`src/rtl/fm_demod_pkg.sv`:
```
// Shared definitions for the FM quadrature discriminator: CORDIC arctangent table,
// half-turn phase constant and the sequencing states of the vectoring engine.
package fm_demod_pkg;

    typedef enum logic [1:0] {
        ST_IDLE = 2'd0,
        ST_ROT  = 2'd1,
        ST_OUT  = 2'd2
    } fm_state_e;

    localparam int LUT_WIDTH = 16;
    localparam int LUT_DEPTH = 16;

    // round(atan(2^-k) * 2^16 / (2*pi)); a full turn is 2^16
    localparam logic [LUT_WIDTH-1:0] ATAN_LUT [LUT_DEPTH] = '{
        16'd8192, 16'd4836, 16'd2555, 16'd1297, 16'd651, 16'd326, 16'd163, 16'd81,
        16'd41,   16'd20,   16'd10,   16'd5,    16'd3,   16'd1,   16'd1,   16'd0
    };

    localparam logic [LUT_WIDTH-1:0] PI_PHASE = 16'h8000;

    // Table entry k at a 2^width full-turn scale; wider phases are evaluated at elaboration
    function automatic int atan_entry(input int k, input int width);
        real x;
        real term;
        real acc;
        if (width <= LUT_WIDTH) begin
            return int'(ATAN_LUT[k]) >> (LUT_WIDTH - width);
        end
        if (k == 0) begin
            return 1 << (width - 3);
        end
        x    = 1.0 / (2.0 ** real'(k));
        term = x;
        acc  = 0.0;
        for (int n = 0; n < 40; n++) begin
            acc  = (n % 2 == 0) ? acc + term / real'(2 * n + 1) : acc - term / real'(2 * n + 1);
            term = term * x * x;
        end
        return $rtoi(acc * (2.0 ** real'(width)) / (2.0 * 3.14159265358979) + 0.5);
    endfunction

endpackage

```
`src/rtl/fm_cordic_atan2.sv`:
```
// Iterative CORDIC vectoring engine: one micro-rotation per clock, returns the phase
// of the captured I/Q pair with a full turn mapped onto 2^DATA_WIDTH.
module fm_cordic_atan2
    import fm_demod_pkg::*;
#(
    parameter int DATA_WIDTH = 16,
    parameter int ITER       = 16
) (
    input  logic                         clk,
    input  logic                         reset,
    input  logic                         i_start,
    input  logic signed [DATA_WIDTH-1:0] i_i,
    input  logic signed [DATA_WIDTH-1:0] i_q,
    output logic                         o_busy,
    output logic                         o_done,
    output logic        [DATA_WIDTH-1:0] o_phase
);

    // Two guard bits absorb the negation of the most negative input and the CORDIC gain
    localparam int XW = DATA_WIDTH + 2;
    localparam int KW = (ITER > 1) ? $clog2(ITER) : 1;
    localparam logic [KW-1:0]         K_LAST = KW'(ITER - 1);
    localparam logic [DATA_WIDTH-1:0] PI_Z   = DATA_WIDTH'((64'(PI_PHASE) << DATA_WIDTH) >> LUT_WIDTH);

    fm_state_e             r_state;
    logic signed [XW-1:0]  r_x;
    logic signed [XW-1:0]  r_y;
    logic [DATA_WIDTH-1:0] r_z;
    logic [KW-1:0]         r_k;

    logic signed [XW-1:0]  w_i_ext;
    logic signed [XW-1:0]  w_q_ext;
    logic signed [XW-1:0]  w_x_sh;
    logic signed [XW-1:0]  w_y_sh;
    logic [DATA_WIDTH-1:0] w_atan [ITER];
    logic [DATA_WIDTH-1:0] w_atan_k;
    logic                  w_y_neg;

    for (genvar g = 0; g < ITER; g++) begin : g_atan
        localparam logic [DATA_WIDTH-1:0] ATAN_G = DATA_WIDTH'(atan_entry(g, DATA_WIDTH));
        assign w_atan[g] = ATAN_G;
    end

    assign w_i_ext  = XW'(i_i);
    assign w_q_ext  = XW'(i_q);
    assign w_x_sh   = r_x >>> r_k;
    assign w_y_sh   = r_y >>> r_k;
    assign w_atan_k = w_atan[r_k];
    assign w_y_neg  = r_y[XW-1];

    assign o_busy  = (r_state != ST_IDLE);
    assign o_done  = (r_state == ST_OUT);
    assign o_phase = r_z;

    always_ff @(posedge clk) begin
        if (reset) begin
            r_state <= ST_IDLE;
            r_x     <= '0;
            r_y     <= '0;
            r_z     <= '0;
            r_k     <= '0;
        end else begin
            case (r_state)
                ST_IDLE: begin
                    if (i_start) begin
                        if (i_i[DATA_WIDTH-1]) begin
                            r_x <= -w_i_ext;
                            r_y <= -w_q_ext;
                            r_z <= PI_Z;
                        end else begin
                            r_x <= w_i_ext;
                            r_y <= w_q_ext;
                            r_z <= '0;
                        end
                        r_k     <= '0;
                        r_state <= ST_ROT;
                    end
                end
                ST_ROT: begin
                    // NOTE: non-blocking updates make x and y both rotate from their pre-edge values.
                    if (!w_y_neg) begin
                        r_x <= r_x + w_y_sh;
                        r_y <= r_y - w_x_sh;
                        r_z <= r_z + w_atan_k;
                    end else begin
                        r_x <= r_x - w_y_sh;
                        r_y <= r_y + w_x_sh;
                        r_z <= r_z - w_atan_k;
                    end
                    r_k <= r_k + KW'(1);
                    if (r_k == K_LAST) begin
                        r_state <= ST_OUT;
                    end
                end
                ST_OUT:  r_state <= ST_IDLE;
                default: r_state <= ST_IDLE;
            endcase
        end
    end

endmodule

```
`src/rtl/fm_quad_discriminator.sv`:
```
// FM quadrature discriminator: phase of each I/Q sample via CORDIC, output is the
// wrapped phase step between consecutive samples on an Avalon-ST style source.
module fm_quad_discriminator #(
    parameter int DATA_WIDTH = 16,
    parameter int ITER       = 16
) (
    input  logic                         clk,
    input  logic                         reset,
    input  logic signed [DATA_WIDTH-1:0] ast_sink_data_i,
    input  logic signed [DATA_WIDTH-1:0] ast_sink_data_q,
    input  logic                         ast_sink_valid,
    input  logic        [1:0]            ast_sink_error,
    output logic signed [DATA_WIDTH-1:0] ast_source_data,
    output logic                         ast_source_valid,
    output logic        [1:0]            ast_source_error,
    output logic                         overrun
);

    logic                  w_busy;
    logic                  w_done;
    logic                  w_accept;
    logic [DATA_WIDTH-1:0] w_phase;
    logic [DATA_WIDTH-1:0] w_z;

    logic [DATA_WIDTH-1:0] r_prev_phase;
    logic                  r_primed;
    logic                  r_zero;
    logic [1:0]            r_err;

    assign w_accept = ast_sink_valid && !w_busy;

    fm_cordic_atan2 #(
        .DATA_WIDTH (DATA_WIDTH),
        .ITER       (ITER)
    ) u_cordic (
        .clk     (clk),
        .reset   (reset),
        .i_start (w_accept),
        .i_i     (ast_sink_data_i),
        .i_q     (ast_sink_data_q),
        .o_busy  (w_busy),
        .o_done  (w_done),
        .o_phase (w_phase)
    );

    // A zero vector has no angle; holding the previous phase yields a zero step
    assign w_z = r_zero ? r_prev_phase : w_phase;

    always_ff @(posedge clk) begin
        if (reset) begin
            ast_source_data  <= '0;
            ast_source_valid <= 1'b0;
            ast_source_error <= 2'b00;
            overrun          <= 1'b0;
            r_prev_phase     <= '0;
            r_primed         <= 1'b0;
            r_zero           <= 1'b0;
            r_err            <= 2'b00;
        end else begin
            ast_source_valid <= 1'b0;
            if (ast_sink_valid) begin
                if (w_busy) begin
                    overrun <= 1'b1;
                end else begin
                    r_err  <= ast_sink_error;
                    r_zero <= (ast_sink_data_i == '0) && (ast_sink_data_q == '0);
                end
            end
            if (w_done) begin
                if (r_primed) begin
                    ast_source_data  <= w_z - r_prev_phase;
                    ast_source_valid <= 1'b1;
                    ast_source_error <= r_err;
                end
                r_prev_phase <= w_z;
                r_primed     <= 1'b1;
            end
        end
    end

endmodule

```
`config.mk`:
```
export PLATFORM = asap7
export DESIGN_NAME = fm_quad_discriminator
export DESIGN_NICKNAME = d
export VERILOG_FILES = /design/src/rtl/fm_demod_pkg.sv /design/src/rtl/fm_cordic_atan2.sv /design/src/rtl/fm_quad_discriminator.sv
export SDC_FILE = /design/constraint.sdc
export NUM_CORES = 1
export LEC_CHECK = 0
export BUFFER_PORTS_ARGS = -buffer_cell BUFx3_ASAP7_75t_R
export CELL_PAD_IN_SITES_DETAIL_PLACEMENT = 0
export CELL_PAD_IN_SITES_GLOBAL_PLACEMENT = 1
export CORE_MARGIN = 0.75
export CORE_UTILIZATION = 55
export CORNER = BC
export CTS_BUF_LIST = BUFx2_ASAP7_75t_R
export DETAILED_ROUTE_END_ITERATION = 10
export HOLD_SLACK_MARGIN = 10.0
export PLACE_DENSITY = 0.93
export SYNTH_ARGS = -nofsm -noshare
export SYNTH_HDL_FRONTEND = slang
export SYNTH_SLANG_ARGS = --single-unit
```
`constraint.sdc`:
```
# times in ps, capacitances in fF
create_clock -name clk -period 1620 [get_ports clk]
set_clock_uncertainty 15 [all_clocks]
set_input_delay 486 -clock clk [delete_from_list [all_inputs] [get_ports clk]]
set_output_delay 486 -clock clk [all_outputs]
set_load 1 [all_outputs]
```
Word level (Yosys, flattened, before mapping)
Memory sizes are Yosys's and may differ from the RTL's.
Cells that the tools add are included.

cells by class
  shift-type cells = 2
  div/mod/pow operators = 0
  reductions and logical operators = 14
  bitwise logic cells = 3
  add/sub/neg operators = 10
  $lt $le $gt $ge = 1
  multipliers = 0
  eq/ne operators = 5
  mux-type cells = 21

operators with widths
  cell                 count
  $mux 18              6
  $mux 16              6
  $pmux 18 s2          2
  $add 18x18->18       2
  $neg 16->18          2
  $sshr 18x4->18       2
  $sub 18x18->18       2
  $logic_not 16->1     2
  $pmux 16 s2          1
  $sub 16x16->16       2
  $add 16x16->16       1
  $reduce_and 2->1     5
  $pmux 4 s2           1
  $ge 5x5->1 const B   1
  $not 4->5            1
  $add 4x1->4 const B  1
  $eq 4x4->1 const B   1
  $mux 2               2
  $mux 4               1
  $ne 2x1->1 const B   2
  $pmux 2 s2           1
  $reduce_bool 2->1    2
  $eq 2x1->1 const B   1
  $eq 2x2->1 const B   1
  other kinds (6)      8

storage, ports and cells
  bits in latches = 0
  output and inout port bits = 20
  memory bits (read-only) = 256
  RAM bits = 0
  input bits = 37
  register bits after elaboration = 98
  memories = 1
  logic and storage cells = 70

memory list
  memory            depth  bits a word  rd ports  clocked after Yosys merged registers in  write ports  line                   text
  (name not given)  16     16           1         0                                        0            fm_cordic_atan2.sv:48  assign w_atan_k = w_atan[r_k];

Depth between registers and ports, before layout
Gate-level depths: netlist of run 1.

  word-level depth = 7
  depth in mapped cells = 32
  mapped depth without buffers = 30

Hierarchy
Synthesis of run 1 repeated with hierarchy kept, for this count alone.

unflattened totals
  cells, all modules = 1632
  area, all modules = 193.170 µm²

by module, submodules not included
  module                 sequential area each (µm²)  cells each  instances  area each (µm²)
  fm_cordic_atan2        16.913                      1320        1          153.863
  fm_quad_discriminator  11.664                      312         1          39.308

Least setup slack after synthesis of run 1
OpenSTA, ideal clock, no wires.

  path type = in2reg
  start point = in ast_sink_data_q[2]
  end point = reg u_cordic.r_y[16]
  stages = 12
  path slack = 843.6 ps
  required time = 1596.5 ps
  setup time = 8.5 ps
  path buffers = 0
  data arrival time = 753.0 ps
  cells stage by stage = OR3x1 > OR3x1 > OR3x1 > OR3x1 > OR3x1 > OR3x1 > OR3x1 > AND2x2 > AO21x1 > OA211x2 > OR3x1 > OA31x2

on the way
  cells in the longest elaborated chain, start to end = 4

ends and longest elaborated chain
  item                    line                         text
  start: declaration      fm_quad_discriminator.sv:10  input logic signed [DATA_WIDTH-1:0] ast_sink_data_q,
  $neg 16->18             fm_cordic_atan2.sv:68        r_y <= -w_q_ext;
  $mux 18                 fm_cordic_atan2.sv:66        if (i_i[DATA_WIDTH-1]) begin
  $mux 18                 fm_cordic_atan2.sv:65        if (i_start) begin
  $pmux 18 s2             fm_cordic_atan2.sv:63        case (r_state)
  end signal: assignment  fm_cordic_atan2.sv:68
  end signal: assignment  fm_cordic_atan2.sv:72        r_y <= w_q_ext;
  end signal: assignment  fm_cordic_atan2.sv:83        r_y <= r_y - w_x_sh;
  end: declaration        fm_cordic_atan2.sv:27        logic signed [XW-1:0] r_y;

Every way passes these cells. The select of a mux whose other input is x is not followed.
A chain may end at the register's enable or synchronous reset.

Worst setup path after layout of run 1
  start point = reg r_zero
  end point = reg ast_source_data[14]

on the way
  cells in the longest elaborated chain, start to end = 2

ends and longest elaborated chain
  item                      line                         text
  start: declaration        fm_quad_discriminator.sv:27  logic r_zero;
  start signal: assignment  fm_quad_discriminator.sv:66  r_zero <= (ast_sink_data_i == '0) && (ast_sink_data_q == '0);
  $mux 16                   fm_quad_discriminator.sv:47  assign w_z = r_zero ? r_prev_phase : w_phase;
  $sub 16x16->16            fm_quad_discriminator.sv:71  ast_source_data <= w_z - r_prev_phase;
  end signal: assignment    fm_quad_discriminator.sv:71
  end: declaration          fm_quad_discriminator.sv:13  output logic signed [DATA_WIDTH-1:0] ast_source_data,

Every way passes these cells.

==> results.sh, run 1 <==
export IMPL_cts_tree="done"
export IMPL_crit_fanout=32
export IMPL_fillers=1828
export IMPL_finalMaxSlewViolations=0
export IMPL_core_um2=340
export IMPL_async_flop_share_pct=0
export IMPL_row_count=68
export IMPL_vias=14915
export IMPL_yosys_warnings=1
export IMPL_power_density_nw_per_um2=4490
export IMPL_outcome="finished, final reports clean"
export IMPL_syn_avg_cell_area_um2=0.117
export IMPL_grt_setup_unrepaired="no"
export IMPL_setup_viol=0
export IMPL_final_core_util_pct=55.9
export IMPL_track_usage_pct=12.4
export IMPL_multiInputGateArea_um2=144
export IMPL_grt_max_degree=76
export IMPL_wl_um=4210
export IMPL_num_antenna_cells=0
export IMPL_first_iter_violations=441
export IMPL_synthAdderAreaFrac_pct=2.80
export IMPL_relSlewSlack_pct=24.1
export IMPL_seqPwrFrac_pct=17.8
export IMPL_nets=1617
export IMPL_drtAntennaViolNets=0
export IMPL_gp_congestion=0.624
export IMPL_cts_repair_resize_count=0
export IMPL_maxCapViolCount=0
export IMPL_io_buffers=56
export IMPL_cts_root_buf="BUFx2"
export IMPL_cp_slowest_cell="DFFHQNx1"
export IMPL_leakage_nw=133
export IMPL_setup_worst_path_class="register to register"
export IMPL_ys_seq_area_share_pct=15.1
export IMPL_intPower_uw=478
export IMPL_finalSetupTns_ps=0
export IMPL_start_kind="register"
export IMPL_layout_min_cycle_time_ps=806
export IMPL_overflow=0
export IMPL_drive_gt1_share_pct=41.9
export IMPL_pin_count=57
export IMPL_finalHoldViolations=0
export IMPL_path_clk_slew_ps=50
export IMPL_switchingPower_uw=374
export IMPL_max_stage_delay_ps=107
export IMPL_yosys_cell_types_count=49
export IMPL_pwr_share_comb_pct=75.5
export IMPL_synth_fp_nets=1673
export IMPL_synth_comb_area_leader="compound AO/OA/AOI/OAI gates"
export IMPL_grt_pass1_vias=13107
export IMPL_cts_made_buffers=9
export IMPL_dieArea_um2=403
export IMPL_p_sw_share_pct=43.9
export IMPL_pwr_share_clk_pct=6.7
export IMPL_cp_common_cell="AO21x1"
export IMPL_synth_xor_area_share_pct=11.5
export IMPL_period_share_pct=49.8
export IMPL_critPathArrivalTime_ps=848
export IMPL_hpwl_um=3070
export IMPL_synth_simple_area_share_pct=25.8
export IMPL_critPathRequiredTime_ps=1662
export IMPL_clock_sinks=98
export IMPL_synth_top_cells_by_count="NAND2x1 (142), AO21x1 (134), OA211x2 (123), INVx1 (122), BUFx2 (107)"
export IMPL_dr_pass1_iters=4
export IMPL_yosys_area_top_type="DFFHQNx1"
export IMPL_dieHeight_um=20.1
export IMPL_max_freq_mhz=1240
export IMPL_synth_compound_area_share_pct=35.9
export IMPL_syn_to_final_growth_pct=0.0690
export IMPL_hold_class="register to register"
export IMPL_peakVddDrop_v=0.00116
export IMPL_die_w_um=20.1
export IMPL_cts_max_level=3
export IMPL_initial_core_util_pct=55.8
export IMPL_cts_setup_buffers=0
export IMPL_netlist_top_cells_area="DFFHQNx1 (15%), XNOR2x2 (8.9%), OA211x2 (7.6%)"
export IMPL_cts_hold_buf=0
export IMPL_synth_flop_cell="DFFHQNx1"
export IMPL_synth_most_common_cell="NAND2x1"
export IMPL_clk_latency_ps=62
export IMPL_synth_top_area_share_pct=15.1
export IMPL_viasPerCell=8.71
export IMPL_regArea_um2=28.6
export IMPL_grt_pass1_wl_um=6560
export IMPL_worstSetupEndpointType="register"
export IMPL_drc_errors=0
export IMPL_syn_area_um2=190
export IMPL_worst_slew_pin_slew_ps=243
export IMPL_ys_ff_latch=98
export IMPL_routedWlPerCell_um=2.46
export IMPL_synth_cells=1628
export IMPL_clock_path_buffers=2
==> metrics by stage <==
| stage | cell area, um^2 | std cells | setup slack, ps | hold slack (ps) | power [mW] |
|---|---|---|---|---|---|
| after CTS | 190 | 1713 | 815 | 28.2 | 0.849 |
| after global placement | 188 | 1697 | 811 | 25.1 | 0.788 |
| after global routing | 190 | 1713 | 776 | 29.1 | 0.881 |
| final | 190 | 1713 | 814 | 28.2 | 0.853 |
| after detailed placement | 188 | 1697 | 808 | 25.7 | 0.793 |
| after floorplan | 190 | 1628 | 844 | 24.0 | 0.751 |
==> final timing paths <==
kind / depth (start not counted) / start / end / slack [ps]
hold reg to reg: 1 / u_cordic.r_y[1] / u_cordic.r_y[1] / 28
setup reg to reg: 30 / r_zero / ast_source_data[14] / 814
setup / recovery: 30 / r_zero / ast_source_data[14] / 814
hold / removal: 1 / u_cordic.r_y[1] / u_cordic.r_y[1] / 28
==> layout by cell type, fill, tap and decap left out, types with 63 or more instances in the layout <==
cell type and count:
NAND2x1 142, OR3x1 84, DFFHQNx1 94, AO21x1 134
OA211x2 123, XNOR2x2 105, INVx1 122, BUFx3 63
OA21x2 91, AND2x2 99
==> registers in the layout, indices dropped and copies added, names as in the netlist <==
name,cells
u_cordic.r_k,4
ast_source_error,2
r_err,2
ast_source_data,16
r_primed,1
r_prev_phase,16
u_cordic.r_x,18
r_zero,1
u_cordic.r_state,2
u_cordic.o_phase,16
overrun,1
u_cordic.r_y,18
ast_source_valid,1
==> kinds of logic after synthesis <==
group,count (synthesis)
compound gates,566
simple gates,539
buf+inv,253
xor+xnor,136
flops,98
fa+ha+maj,36
==> layer usage <==
| metal | vias to the layer above | track usage [%] | wire (um) |
|---|---|---|---|
| M3 | 910 | 27.9 | 2280 |
| M6 | 0 | 0 | 4 |
| M7 | - | 0 | 0 |
| M2 | 8249 | 27.5 | 1490 |
| M1 | 5668 | - | - |
| M5 | 2 | 2.06 | 67 |
| M4 | 86 | 1.94 | 377 |
==> worst max-delay path: cells and delay by family (launching register included) <==
kind	cells	cell delay, ps
AOI/OAI and AO/OA	19	358
buffers and inverters	3	98
DFF	1	107
adders and majority gates	4	117
and+or+nand+nor	4	99
==> power by group through the flow <==
stage          Combinational (mW)  Sequential [mW]  Clock (mW)
5_1_grt                     0.667            0.154      0.0600
6_report                    0.644            0.152      0.0570
4_1_cts                     0.640            0.152      0.0575
3_3_place_gp                0.634            0.155           0
3_5_place_dp                0.638            0.155           0
2_1_floorplan               0.622            0.129           0
==> final cells by class <==
cell class	instances	area share [%]
repair buffers	63	2.90
flip-flops and latches	98	15.1
inverters	123	2.84
well taps	136	2.09
clock buffers	9	0.345
multi-input cells	1277	75.9
clock inverters	7	0.798
(Power assumes the default switching activity.)
==> run 2, diff against run 1 <==
--- a/config.mk
+++ b/config.mk
@@ -5,16 +5,17 @@
 export SDC_FILE = /design/constraint.sdc
 export NUM_CORES = 1
 export LEC_CHECK = 0
+export ABC_AREA = 1
 export BUFFER_PORTS_ARGS = -buffer_cell BUFx3_ASAP7_75t_R
 export CELL_PAD_IN_SITES_DETAIL_PLACEMENT = 0
 export CELL_PAD_IN_SITES_GLOBAL_PLACEMENT = 1
 export CORE_MARGIN = 0.75
-export CORE_UTILIZATION = 55
+export CORE_UTILIZATION = 45
 export CORNER = BC
 export CTS_BUF_LIST = BUFx2_ASAP7_75t_R
 export DETAILED_ROUTE_END_ITERATION = 10
 export HOLD_SLACK_MARGIN = 10.0
-export PLACE_DENSITY = 0.93
+export PLACE_DENSITY = 0.84
 export SYNTH_ARGS = -nofsm -noshare
 export SYNTH_HDL_FRONTEND = slang
 export SYNTH_SLANG_ARGS = --single-unit
==> constraint.sdc (replaced) <==
# times in ps, capacitances in fF
create_clock -name clk -period 680 [get_ports clk]
set_clock_uncertainty 15 [all_clocks]
set_input_delay 204 -clock clk [delete_from_list [all_inputs] [get_ports clk]]
set_output_delay 204 -clock clk [all_outputs]
set_load 1 [all_outputs]
==> run 2 against run 1 <==
Compared with the run above: sequential share of layout area shrank 1.7 points; die area up 33%; hold slack got worse by 4.9 ps; utilization decreased by 9.4 points; global-route usage decreased by 1.3 points; synthesized area increased by 11%; highest routed layer is now M5; power is 69% higher; register-to-register slack got worse by 680 ps; sequential power increased by 82%.
==> results.sh, run 2 <==
export IMPL_synth_cells=1984
export IMPL_worst_slew_pin_slew_ps=226
export IMPL_yosys_area_top_type="DFFHQNx1"
export IMPL_relSlewSlack_pct=29.3
export IMPL_cts_max_level=3
export IMPL_wl_m2_um=1860
export IMPL_initial_core_util_pct=45.7
export IMPL_wl_m3_um=2590
export IMPL_num_antenna_cells=0
export IMPL_gp_congestion=0.597
export IMPL_yosys_warnings=1
export IMPL_yosys_cell_types_count=40
export IMPL_ys_seq_area_share_pct=13.6
export IMPL_io_buffers=56
export IMPL_clock_path_buffers=2
export IMPL_cts_setup_buffers=0
export IMPL_mostFrequentLayoutCells="INVx1 (294), NAND2x1 (235), AOI21x1 (225), NOR2x1 (215), OAI21x1 (184)"
export IMPL_critPathArrivalTime_ps=580
export IMPL_syn_area_um2=211
export IMPL_overflow=0
export IMPL_hold_depth=1
export IMPL_dr_wl_m4_um=348
export IMPL_setup_worst_path_class="register to register"
export IMPL_cts_tree="done"
export IMPL_finalHoldViolations=0
export IMPL_cts_repair_resize_count=0
export IMPL_syn_to_final_growth_pct=1.55
export IMPL_hold_class="register to register"
export IMPL_path_clk_slew_ps=41
export IMPL_outcome="finished, final reports clean"
export IMPL_drive_gt1_share_pct=20.6
export IMPL_netlist_top_cells_area="DFFHQNx1 (14%), AOI21x1 (12%), OAI21x1 (10%)"
export IMPL_synth_most_common_cell="INVx1"
export IMPL_min_from="ast_source_data[1]"
export IMPL_syn_avg_cell_area_um2=0.106
export IMPL_r2r_cells=20
export IMPL_cts_made_buffers=9
export IMPL_setup_viol=0
export IMPL_wl_um=4870
export IMPL_layout_min_cycle_time_ps=544
export IMPL_finalMaxSlewViolations=0
export IMPL_synth_top_area_share_pct=13.6
export IMPL_drc_errors=0
export IMPL_hold_path_endpoint="ast_source_data[1]"
export IMPL_first_iter_violations=239
export IMPL_regArea_um2=28.6
export IMPL_async_flop_share_pct=0
export IMPL_layout_commonest_cell="INVx1"
export IMPL_finalSetupTns_ps=0
export IMPL_row_count=79
export IMPL_vias=16278
export IMPL_core_um2=461
export IMPL_grt_pass1_vias=15180
export IMPL_synth_top_cells_by_count="INVx1 (294), NAND2x1 (235), AOI21x1 (225), NOR2x1 (215), OAI21x1 (184)"
export IMPL_clk_latency_ps=63
export IMPL_maxCapViolCount=0
export IMPL_die_w_um=23.1
export IMPL_dr_pass1_iters=4
export IMPL_power_density_nw_per_um2=6740
export IMPL_largestRegisters="u_cordic.r_x (18), u_cordic.r_y (18)"
export IMPL_leakage_nw=139
export IMPL_ys_ff_latch=98
export IMPL_top_layer_used="M5"
export IMPL_worstSetupEndpointType="register"
export IMPL_period_share_pct=80.0
export IMPL_reg2reg_from="u_cordic.r_k[0]"
export IMPL_cts_hold_buf=0
export IMPL_fillers=2434
export IMPL_reg2reg_to="u_cordic.r_y[17]"
export IMPL_grt_setup_unrepaired="no"
export IMPL_hpwl_um=3920
export IMPL_max_freq_mhz=1840
export IMPL_clock_sinks=98
export IMPL_fin_total_pwr_mw=1.44
export IMPL_synth_fp_nets=2029
export IMPL_crit_fanout=65
export IMPL_grt_max_degree=66
export IMPL_dieArea_um2=535
export IMPL_routedWlPerCell_um=2.29
export IMPL_cts_root_buf="BUFx2"
export IMPL_dieHeight_um=23.1
export IMPL_pin_count=57
export IMPL_drtAntennaViolNets=0
export IMPL_regToRegSetupSlack_ps=136
export IMPL_synth_flop_cell="DFFHQNx1"
export IMPL_track_usage_pct=11.1
export IMPL_grt_pass1_wl_um=7600
export IMPL_critPathRequiredTime_ps=716
export IMPL_nets=2011
export IMPL_multiInputGateArea_um2=159
export IMPL_viasPerCell=7.65
export IMPL_start_kind="register"
export IMPL_peakVddDrop_v=0.00273
[run 2: cell count changes in the layout (fill, tap and decap cells not counted), moves of 108 or more]
| cell | delta |
|---|---|
| AOI21x1 | +177 |
| INVx1 | +172 |
| NOR2x1 | +158 |
| OAI21x1 | +157 |
| OA211x2 | -108 |
[run 2: cell type report]
cell class              count  share of cell area (%)
flip-flops and latches     98                    13.4
clock buffers               9                   0.307
well taps                 158                    2.15
clock inverters             7                   0.532
inverters                 313                    6.58
repair buffers             66                    2.73
multi-input cells        1478                    74.3
[run 2: through the flow]
step	hold WS (ps)	utilization (%)	instance area, um^2	cells	setup slack (ps)
after CTS	23.1	46.4	214	2129	154
after floorplan	20.1	-	211	1984	196
after global routing	24.6	46.4	214	2129	131
after detailed placement	21.3	46.0	212	2113	158
final	23.2	46.4	214	2129	136
after global placement	21.1	46.0	212	2113	161
[run 2: worst max-delay path, cell delays in order, from the launching register on]
cell and delay [ps]:
DFFHQNx2 52, BUFx6f 27, NAND2x2 43, AOI21x1 19, OAI21x1 22, AOI21x1 18, NOR2x2 22, INVx2 18
NAND3x2 28, OAI21x1 31, NAND3x1 33, NOR2x1 17, OAI21x1 16, NAND2x2 14, NAND2x2 15, NOR2x1 17
NAND2x1 12, NOR2x1 10, NOR3x1 10, OAI21x1 9, AOI21x1 11
[run 2: worst max-delay path by stage]
stage                          startpoint             endpoint
final                     u_cordic.r_k[0]     u_cordic.r_y[17]
after global placement             r_zero  ast_source_data[15]
after CTS                          r_zero  ast_source_data[15]
after global routing               r_zero  ast_source_data[15]
after floorplan                    r_zero  ast_source_data[15]
after detailed placement           r_zero  ast_source_data[15]
[run 2: cell families after synthesis]
group | Yosys count | share of synthesized area, %
AOI/OAI and AO/OA | 703 | 36.7
xor gates and xnor gates | 56 | 4.26
buffers and inverters | 408 | 11.0
adders and majority gates | 12 | 1.02
DFF | 98 | 13.6
and+or+nand+nor | 707 | 33.5
[run 2: per-layer routing]
metal / global-route usage [%] / vias to the layer above
M7: 0 / -
M6: 0 / 0
M5: 1.64 / 0
M4: 1.71 / 71
M3: 24.6 / 702
M2: 25.0 / 9066
M1: - / 6439
[run 2: report_power, final]
group          leakage (nW)  internal [mW]  switching [mW]  total [mW]
Clock                  1.01         0.0291          0.0952       0.124
Sequential             16.1          0.243          0.0346       0.277
Combinational           122          0.394           0.645        1.04
Total                   139          0.666           0.775        1.44
==> run 3, diff against run 2 <==
--- a/config.mk
+++ b/config.mk
@@ -5,17 +5,17 @@
 export SDC_FILE = /design/constraint.sdc
 export NUM_CORES = 1
 export LEC_CHECK = 0
-export ABC_AREA = 1
+export ABC_AREA = 0
 export BUFFER_PORTS_ARGS = -buffer_cell BUFx3_ASAP7_75t_R
 export CELL_PAD_IN_SITES_DETAIL_PLACEMENT = 0
 export CELL_PAD_IN_SITES_GLOBAL_PLACEMENT = 1
 export CORE_MARGIN = 0.75
-export CORE_UTILIZATION = 45
+export CORE_UTILIZATION = 51
 export CORNER = BC
 export CTS_BUF_LIST = BUFx2_ASAP7_75t_R
 export DETAILED_ROUTE_END_ITERATION = 10
 export HOLD_SLACK_MARGIN = 10.0
-export PLACE_DENSITY = 0.84
+export PLACE_DENSITY = 0.88
 export SYNTH_ARGS = -nofsm -noshare
 export SYNTH_HDL_FRONTEND = slang
 export SYNTH_SLANG_ARGS = --single-unit
==> constraint.sdc (replaced) <==
# times in ps, capacitances in fF
create_clock -name clk -period 550 [get_ports clk]
set_clock_uncertainty 15 [all_clocks]
set_input_delay 165 -clock clk [delete_from_list [all_inputs] [get_ports clk]]
set_output_delay 165 -clock clk [all_outputs]
set_load 1 [all_outputs]
==> run 3 against run 2 <==
Compared with the run above: the run now ends with setup timing unresolved; utilization is 6.0 points higher; global-route usage up 0.83 points; critical endpoint is now ast_source_data[14]; via count down 8.6%; first-iteration DRC count increased by 130%; power up 73%; sequential share of layout area increased by 1.4 points; cell count fell by 17%; count of clock-buffer cells in the layout unchanged; fmax is 10% lower.
==> results.sh, run 3 (synthesized netlist as in run 1, its figures left out) <==
export IMPL_power_density_nw_per_um2=12900
export IMPL_dieHeight_um=20.8
export IMPL_peakVddDrop_v=0.00404
export IMPL_leakage_nw=139
export IMPL_wl_m3_um=2360
export IMPL_finalInstanceArea_um2=194
export IMPL_dr_pass1_iters=4
export IMPL_setup_worst_path_class="register to register"
export IMPL_largestRegisters="u_cordic.r_x (18), u_cordic.r_y (18)"
export IMPL_hold_class="register to register"
export IMPL_io_buffers=56
export IMPL_crit_fanout=5
export IMPL_cp_common_cell="AO21x1"
export IMPL_grt_pass1_wl_um=6680
export IMPL_outcome="finished, violations left"
export IMPL_finalHoldViolations=0
export IMPL_clock_path_buffers=2
export IMPL_cts_made_buffers=9
export IMPL_first_iter_violations=538
export IMPL_dr_wl_m4_um=366
export IMPL_layout_commonest_cell="NAND2x1"
export IMPL_die_w_um=20.8
export IMPL_nets=1660
export IMPL_cts_tree="done"
export IMPL_setup_viol=4
export IMPL_stdcell_count=1762
export IMPL_mostFrequentLayoutCells="NAND2x1 (141), AO21x1 (133), OA211x2 (123), INVx1 (121), XNOR2x2 (105)"
export IMPL_layout_min_cycle_time_ps=608
export IMPL_core_um2=370
export IMPL_cts_max_level=3
export IMPL_overflow=0
export IMPL_relSlewSlack_pct=43.2
export IMPL_viasPerCell=8.44
export IMPL_wl_um=4290
export IMPL_dpl_cell_count=1742
export IMPL_initial_core_util_pct=51.4
export IMPL_clock_sinks=98
export IMPL_fin_total_pwr_mw=2.49
export IMPL_row_count=71
export IMPL_num_antenna_cells=0
export IMPL_placed_area_um2=192
export IMPL_worst_slew_pin_slew_ps=182
export IMPL_drtAntennaViolNets=0
export IMPL_place_ws_ps=-66.1
export IMPL_wl_m2_um=1490
export IMPL_hpwl_um=3240
export IMPL_maxCapViolCount=0
export IMPL_syn_to_final_growth_pct=2.01
export IMPL_path_clk_slew_ps=43
export IMPL_track_usage_pct=11.9
export IMPL_gp_congestion=0.631
export IMPL_period_share_pct=111
export IMPL_critPathArrivalTime_ps=650
export IMPL_drive_gt1_share_pct=43.9
export IMPL_finalSetupTns_ps=-140
export IMPL_fin_ws_ps=-57.8
export IMPL_dieArea_um2=432
export IMPL_clk_latency_ps=61
export IMPL_vias=14879
export IMPL_pin_count=57
export IMPL_holdWs_ps=29.3
export IMPL_cts_hold_buf=0
export IMPL_grt_max_degree=68
export IMPL_max_stage_delay_ps=59
export IMPL_routedWlPerCell_um=2.44
export IMPL_fillers=1959
export IMPL_critPathRequiredTime_ps=593
export IMPL_final_core_util_pct=52.4
export IMPL_finalMaxSlewViolations=0
export IMPL_cp_slowest_cell="DFFHQNx2"
export IMPL_worstSetupEndpointType="register"
export IMPL_violations="setup timing"
export IMPL_cts_root_buf="BUFx2"
export IMPL_max_freq_mhz=1650
export IMPL_grt_pass1_vias=13354
export IMPL_grt_setup_unrepaired="yes"
export IMPL_start_kind="register"
export IMPL_drc_errors=0
run 3: cell types whose count changed in the layout (fill, tap and decap cells not counted), moves of 94 or more:
cell,change
INVx1,-173
OAI21x1,-157
AOI21x1,-177
NAND2x1,-94
OA211x2,+108
NOR2x1,-158
run 3: final cells by class:
class / instances / area (um^2) / area share [%]
inverter: 123 / 5.41 / 2.79
multi-input combinational: 1277 / 144 / 74.6
clock buffer: 9 / 0.656 / 0.339
sequential: 98 / 28.7 / 14.8
clock inverter: 7 / 0.758 / 0.392
timing repair buffer: 106 / 9.62 / 4.97
tap: 142 / 4.14 / 2.14
run 3: path summary, 6_finish.rpt:
check	from	to	slack, ps	depth (start not counted)
worst max-delay path	r_zero	ast_source_data[14]	-58	30
worst min-delay path	r_primed	r_primed	29	1
worst min register to register	r_primed	r_primed	29	1
worst max register to register	r_zero	ast_source_data[14]	-58	30
run 3: report_power, final:
group | switching [mW] | leakage (nW) | internal (mW) | total, mW
Clock | 0.116 | 1.01 | 0.0355 | 0.151
Sequential | 0.0969 | 16.2 | 0.338 | 0.435
Combinational | 0.878 | 122 | 1.03 | 1.91
run 3: layer usage:
metal | global-route usage (%) | part of all wire, % | up-vias
M1 | - | - | 5752
M2 | 25.3 | 35 | 8228
M3 | 27.3 | 55 | 819
M4 | 2.33 | 8.5 | 76
M5 | 1.92 | 1.7 | 4
M6 | 0 | 0.070 | 0
M7 | 0 | 0 | -
run 3: critical path, delay by kind of cell, from the launching register on:
family	cells	cell delay, ps
and+or+nand+nor	4	77
adders and majority gates	4	91
DFF	1	59
AOI/OAI and AO/OA	20	335
buffers and inverters	2	25
run 3: timing repair:
item                       in CTS  in global routing
setup endpoints to repair       4                  4
hold endpoints to repair        0                  0
resized for setup               2                  0
setup buffers                   2                  2
pin swaps                       3                  2
